`src/rtl/serial_subtractor.sv`:
```
// serial_subtractor: bit-serial i0 - i1 - bin, LSB first, start/done handshake; ports clk, rst_n, start, i0, i1, bin -> busy, done, diff, borrow
module serial_subtractor #(
  parameter int WIDTH = 8
) (
  input  logic             clk,
  input  logic             rst_n,
  input  logic             start,
  input  logic [WIDTH-1:0] i0,
  input  logic [WIDTH-1:0] i1,
  input  logic             bin,
  output logic             busy,
  output logic             done,
  output logic [WIDTH-1:0] diff,
  output logic             borrow
);
  localparam int CW = $clog2(WIDTH);
  localparam logic [1:0] IDLE = 2'd0;
  localparam logic [1:0] RUN  = 2'd1;
  localparam logic [1:0] DONE = 2'd2;
  localparam logic [CW-1:0] LAST = CW'(WIDTH - 1);
  logic [1:0]       state;
  logic [WIDTH-1:0] a, b, res, res_n;
  logic [CW-1:0]    cnt;
  logic             br, d, br_n;
  always_comb begin
    d     = a[0] ^ b[0] ^ br;
    br_n  = (~a[0] & b[0]) | (~(a[0] ^ b[0]) & br);
    res_n = {d, res[WIDTH-1:1]};
  end
  assign busy = state == RUN;
  assign done = state == DONE;
  always_ff @(posedge clk or negedge rst_n) begin
    if (!rst_n) begin
      state  <= IDLE;
      a      <= '0;
      b      <= '0;
      res    <= '0;
      br     <= 1'b0;
      cnt    <= '0;
      diff   <= '0;
      borrow <= 1'b0;
    end else if (state == RUN) begin
      a   <= a >> 1;
      b   <= b >> 1;
      res <= res_n;
      br  <= br_n;
      cnt <= cnt + 1'b1;
      if (cnt == LAST) begin
        diff   <= res_n;
        borrow <= br_n;
        state  <= DONE;
      end
    end else if (start) begin
      a     <= i0;
      b     <= i1;
      br    <= bin;
      cnt   <= '0;
      state <= RUN;
    end else begin
      state <= IDLE;
    end
  end
endmodule

```
`config.mk`:
```
export PLATFORM = ihp-sg13g2
export DESIGN_NAME = serial_subtractor
export DESIGN_NICKNAME = d
export VERILOG_FILES = /design/src/rtl/serial_subtractor.sv
export SDC_FILE = /design/constraint.sdc
export NUM_CORES = 1
export LEC_CHECK = 0
export ABC_AREA = 1
export BUFFER_PORTS_ARGS = -buffer_cell sg13g2_buf_4
export CAP_MARGIN = 20
export CORE_MARGIN = 18
export CORE_UTILIZATION = 57
export CTS_BUF_LIST = sg13g2_buf_8
export DETAILED_ROUTE_END_ITERATION = 16
export PLACE_DENSITY_LB_ADDON = 0.05
export SYNTH_ARGS = -nofsm -noshare
export SYNTH_HDL_FRONTEND = slang
export SYNTH_SLANG_ARGS = --single-unit
```
`constraint.sdc`:
```
create_clock -name clk -period 1 [get_ports clk]
set_input_delay 0.1 -clock clk [delete_from_list [all_inputs] [get_ports clk]]
set_output_delay 0.1 -clock clk [all_outputs]
set_load 0.005 [all_outputs]
```
==> impl_metrics.json, run 1 <==
{
  "antenna_found_initial": 0,
  "dr.first_iter.drc_count": 63,
  "cts_root_buf": "buf_8",
  "hpwl_microns": 3992,
  "fin_crit_ps": 926.5,
  "synth_fp_nets": 207,
  "gr-total-overflow": 0,
  "crit_top_cell": "inv_2",
  "crit_type": "register to output port",
  "clock_sinks": 38,
  "tightest_slew_ps": 230.9,
  "clkLatencyLatePin_ps": 170,
  "die-area_sq_um": 11970,
  "cts_tree": "done",
  "endpoint_kind": "output port",
  "utilization": 0.7202,
  "ir_worst_vdd_v": 0.008400,
  "r2r_slack_ps": 80,
  "cp_max_fo": 8,
  "drc": 0,
  "dp_slack_ps": 113.0,
  "critPathSlowestCell": "dfrbpq_1",
  "synthDistinctLibCells": 17,
  "timing.critical_path.buf_inv": 4,
  "drive_gt1_frac": 0.1925,
  "p_per_area_nw_per_um2": 1468,
  "slowest_delay_ps": 170,
  "worst_setup_hold_path_clk_slew_ps": 30,
  "io_pins": 31,
  "die_h_microns": 109.4,
  "first_global_vias": 1444,
  "timing.final.crit_share": 0.9265,
  "cp_cell_sequence": "inv_2 > nand2_2 > inv_2 > buf_2 > buf_4",
  "final_nets": 259,
  "worstReg2RegStart": "state[1]$_DFFE_PN0P_",
  "insertedDiodeCount": 0,
  "crit_required_ps": 900,
  "endpoint": "busy",
  "hold_slack_ps": 102.3,
  "wirelength_microns": 5139,
  "wire_per_inst_microns": 21.50,
  "syn_area_sq_um": 3070,
  "fin_ws_ps": 73.53,
  "grt_util_all_layers": 0.06589,
  "taps": 0,
  "run_status": "complete, no violations",
  "clock.fmax_mhz": 1079,
  "instances_no_fill": 239,
  "ys_ff_latch": 38,
  "worstSetupStartpointType": "register",
  "hold_viol": 0,
  "ant_nets": 0,
  "max_slew_margin": 0.9079,
  "chipWidth_microns": 109.4,
  "ctsLongestPathBuffers": 2,
  "place_congestion": 0.4802,
  "finalMaxSlewViolations": 0,
  "synthToLayoutAreaGrowth_pct": 22.93,
  "worstHoldPathType": "primary input to register",
  "core-area_sq_um": 5240,
  "grt_pass1_wl_microns": 8661,
  "rsz0062_at_grt": "no",
  "crit_start": "state[1]$_DFFE_PN0P_",
  "arrival_ps": 830,
  "dp_cells": 228,
  "synth.avg_cell_area_sq_um": 16.42,
  "port-buffer-count": 30,
  "hold_buffers": 0,
  "first_pass_iters": 4,
  "vias": 1374,
  "cp_num_cells": 5,
  "fin_skew_ps": 2.397,
  "tns_ps": 0,
  "synthCells": 187,
  "numCtsBuffers": 9,
  "avgViaCountPerCell": 5.749,
  "ys_seq_area_frac": 0.6064,
  "finalSetupViolations": 0,
  "reg2reg_depth": 6,
  "start_util": 0.5859,
  "synth_warnings": 1,
  "max-cap-violations": 0,
  "rows": 19,
  "timing.rr.end": "a[6]$_DFFE_PN0P_",
  "grt_max_degree": 9,
  "htreeDepth": 3,
  "fanout_violations": 0,
  "p_leak_uw": 0.1197,
  "cp_top_family": "buffers and inverters"
}
## stage by stage
stage,power [uW],area (sq um)
after global placement,4412,3549
after detailed placement,4505,3549
final,5539,3774
after floorplan,3966,3070
after global routing,5856,3774
after CTS,5579,3774
## cells by family after synthesis
kind of cell    after synthesis  share of synthesized area
compound gates               22                    0.06619
flops                        38                     0.6064
simple gates                 99                     0.2583
buf+inv                      28                    0.06915
## worst register-to-register path, stage delays in order (launching register included)
cell and delay [ps]:
dfrbpq_1 180, inv_2 30, nand2_2 70, buf_1 140
buf_1 190, nand3_1 110, nand3_1 70
## routing by layer
| metal | GRT usage | routed length (microns) | up-vias |
|---|---|---|---|
| Metal1 | - | - | 737 |
| Metal2 | 0.1732 | 2822 | 613 |
| Metal3 | 0.09893 | 2197 | 24 |
| Metal4 | 0.001608 | 119 | 0 |
| Metal5 | 0 | 0 | - |
## where the power goes
group	switching (uW)	internal [uW]
registers	225	2970
clock network	385	665
logic	708	583
total	1320	4220
## timing repair
item                                   4_1_cts  5_1_grt
gates resized for setup                      1        0
setup endpoints to repair                    1        0
endpoints found under the hold margin        0        0
setup buffers                                0        0
## layout make-up
type / instances / area [sq um]
Sequential cell: 38 / 1862
Fill cell: 231 / 1466
Multi-Input combinational cell: 121 / 996.1
Timing Repair Buffer: 51 / 591.5
Clock buffer: 9 / 212.3
Inverter: 18 / 101.6
Clock inverter: 2 / 10.89
## worst min-delay path by stage
stage          startpoint               end  slack [ps]  cells after the start
6_report            i1[7]  b[7]$_DFFE_PN0P_         100                      3
4_1_cts             i1[7]  b[7]$_DFFE_PN0P_         100                      3
3_3_place_gp        i1[7]  b[7]$_DFFE_PN0P_         270                      3
5_1_grt             i1[7]  b[7]$_DFFE_PN0P_         100                      3
2_1_floorplan       rst_n  a[0]$_DFFE_PN0P_         200                      0
3_5_place_dp        i1[7]  b[7]$_DFFE_PN0P_         270                      3
## synthesized netlist by cell type (all sizes together)
| library cell | count | share of area |
|---|---|---|
| nand3 | 30 | 0.089 |
| dfrbpq | 38 | 0.61 |
| nand2 | 55 | 0.13 |
| o21ai | 11 | 0.033 |
| inv | 18 | 0.033 |
| a21o | 1 | 0.0041 |
| nor3 | 3 | 0.011 |
| a21oi | 10 | 0.030 |
| nor2 | 11 | 0.027 |
| buf | 10 | 0.036 |
## sequential cells by signal (all words and copies together), names as in the netlist
name,count
diff,8
br,1
borrow,1
b,8
cnt,3
state,2
res,7
a,8
## cells in the final DEF (no fill, tap or decap), drive strengths merged
master	count
a21oi	10
nand2	55
inv	20
nor3	3
dfrbpq	38
o21ai	11
a21o	1
nor2	11
buf	60
nand3	30
Power figures use the tool's default switching activity.
==> inputs of run 2 (changes only) <==
--- a/config.mk
+++ b/config.mk
@@ -9,7 +9,7 @@
 export BUFFER_PORTS_ARGS = -buffer_cell sg13g2_buf_4
 export CAP_MARGIN = 20
 export CORE_MARGIN = 18
-export CORE_UTILIZATION = 57
+export CORE_UTILIZATION = 61
 export CTS_BUF_LIST = sg13g2_buf_8
 export DETAILED_ROUTE_END_ITERATION = 16
 export PLACE_DENSITY_LB_ADDON = 0.05
==> constraint.sdc (replaced) <==
create_clock -name clk -period 1.1 [get_ports clk]
set_input_delay 0.11 -clock clk [delete_from_list [all_inputs] [get_ports clk]]
set_output_delay 0.11 -clock clk [all_outputs]
set_load 0.005 [all_outputs]
==> run 2 against run 1 <==
Against the previous run:
- wire length decreased by 1.1%
- clock skew down 0.55 ps
- global-route usage grew 0.50 points
- sequential share of layout area is 0.071 points higher
- register-to-register slack gained 30 ps
- worst hold slack improved by 9.2 ps
- sequential cell count unchanged
- count of clock-buffer cells in the layout unchanged
- via count fell by 1.7%
- combinational power fell by 9%
- critical path depth unchanged
- sequential power shrank 9.4%
- largest power group unchanged
==> impl_metrics.json, run 2 (synthesis gave the netlist of run 1 again) <==
{
  "max-cap-violations": 0,
  "start_util": 0.6395,
  "grt_pass1_wl_microns": 8683,
  "first_pass_iters": 4,
  "fin_skew_ps": 1.847,
  "avgViaCountPerCell": 5.672,
  "crit_required_ps": 990,
  "drive_gt1_frac": 0.1975,
  "ctsLongestPathBuffers": 2,
  "cts_resized": 0,
  "worstSetupStartpointType": "register",
  "crit_type": "register to output port",
  "synthToLayoutAreaGrowth_pct": 22.75,
  "fin_ws_ps": 77.28,
  "r2r_slack_ps": 110,
  "dp_slack_ps": 137.9,
  "worst_setup_hold_path_clk_slew_ps": 30,
  "fanout_violations": 0,
  "rsz0062_at_grt": "no",
  "largest_registers": "a x8, b x8, diff x8",
  "dr.first_iter.drc_count": 107,
  "gr-total-overflow": 0,
  "hold_buffers": 0,
  "arrival_ps": 910,
  "core-area_sq_um": 4801,
  "vias": 1350,
  "ant_nets": 0,
  "utilization": 0.7850,
  "endpoint_kind": "output port",
  "slowest_delay_ps": 190,
  "clock.fmax_mhz": 977.8,
  "finalMaxSlewViolations": 0,
  "wl_metal2_microns": 2935,
  "post-cts-setup-buffers": 0,
  "die-area_sq_um": 11440,
  "tightest_slew_ps": 245.1,
  "insertedDiodeCount": 0,
  "cp_max_fo": 8,
  "antenna_found_initial": 0,
  "worstHoldEndpoint": "b[7]$_DFFE_PN0P_",
  "chipWidth_microns": 106.9,
  "run_status": "complete, no violations",
  "place_congestion": 0.4913,
  "totalPowerFinal_uw": 5029,
  "clock_sinks": 38,
  "dp_cells": 227,
  "htreeDepth": 3,
  "wl_metal4_microns": 122,
  "timing.final.crit_share": 0.9297,
  "crit_start": "state[1]$_DFFE_PN0P_",
  "holdCritStartpoint": "i1[7]",
  "io_pins": 31,
  "instances_no_fill": 238,
  "wirelength_microns": 5083,
  "route.metal3.wl_microns": 2025,
  "die_h_microns": 106.9,
  "timing.rr.end": "diff[5]$_DFFE_PN0P_",
  "port-buffer-count": 30,
  "worstReg2RegStart": "cnt[0]$_DFFE_PN0P_",
  "cts_root_buf": "buf_8",
  "ir_worst_vdd_v": 0.008325,
  "hold_viol": 0,
  "clkLatencyLatePin_ps": 170,
  "tns_ps": 0,
  "worstHoldPathType": "primary input to register",
  "rows": 18,
  "grt_util_all_layers": 0.07085,
  "critPathSlowestCell": "buf_1",
  "hold_depth": 3,
  "first_global_vias": 1444,
  "p_leak_uw": 0.08883,
  "cts_tree": "done",
  "p_per_area_nw_per_um2": 1334,
  "crit_top_cell": "inv_2",
  "final_cell_mix": "54 x nand2_1, 38 x dfrbpq_1, 30 x nand3_1, 30 x buf_4, 18 x inv_1",
  "hpwl_microns": 4007,
  "numCtsBuffers": 9,
  "finalSetupViolations": 0,
  "layout_commonest_cell": "nand2_1",
  "final_nets": 258,
  "reg2reg_depth": 5,
  "max_slew_margin": 0.9022,
  "wire_per_inst_microns": 21.36,
  "grt_max_degree": 9,
  "taps": 0,
  "cp_cell_sequence": "inv_2 > nand2_2 > inv_2 > buf_1 > buf_4",
  "drc": 0,
  "fin_crit_ps": 1023
}
==> run 2: changes by cell type in the layout (fill, tap and decap cells not counted) <==
cell   before  now
buf_2       2    3
buf_1      19   17
==> run 2: worst max-delay path: cells and delay by family (launching register included) <==
kind,cells,cell delay (ps)
buf+inv,4,480
simple gates,1,100
flops,1,170
==> run 2: report_power, final <==
group	internal [uW]	switching [uW]
combinational	529	646
sequential	2700	202
clock	605	345
==> run 2: per-layer routing <==
layer,global-route usage,up-vias,share of wire
Metal5,0,-,0
Metal4,0,0,0.024
Metal3,0.1013,24,0.40
Metal2,0.1934,592,0.58
Metal1,-,734,-
==> run 2: layout make-up <==
type | instances | area (sq um)
clock buffers | 9 | 212.3
multi-input cells | 121 | 996.1
fillers | 214 | 1032
inverters | 18 | 101.6
clock inverters | 2 | 10.89
flip-flops and latches | 38 | 1862
repair buffers | 50 | 586.1
==> run 2: through the flow <==
stage | hold slack, ps | cell area, sq um
global route | 107.5 | 3769
global placement | 276.2 | 3545
floorplan | 207.0 | 3070
CTS | 106.6 | 3769
finish | 111.5 | 3769
detailed placement | 282.4 | 3545
==> run 2: how the worst max path moves through the flow <==
| stage | end | depth (start not counted) | slack [ps] |
|---|---|---|---|
| 6_report | busy | 5 | 80 |
| 5_1_grt | busy | 5 | 10 |
| 4_1_cts | busy | 5 | 80 |
| 3_5_place_dp | diff[5]$_DFFE_PN0P_ | 5 | 140 |
| 3_3_place_gp | diff[4]$_DFFE_PN0P_ | 5 | 210 |
| 2_1_floorplan | borrow$_DFFE_PN0P_ | 6 | 370 |
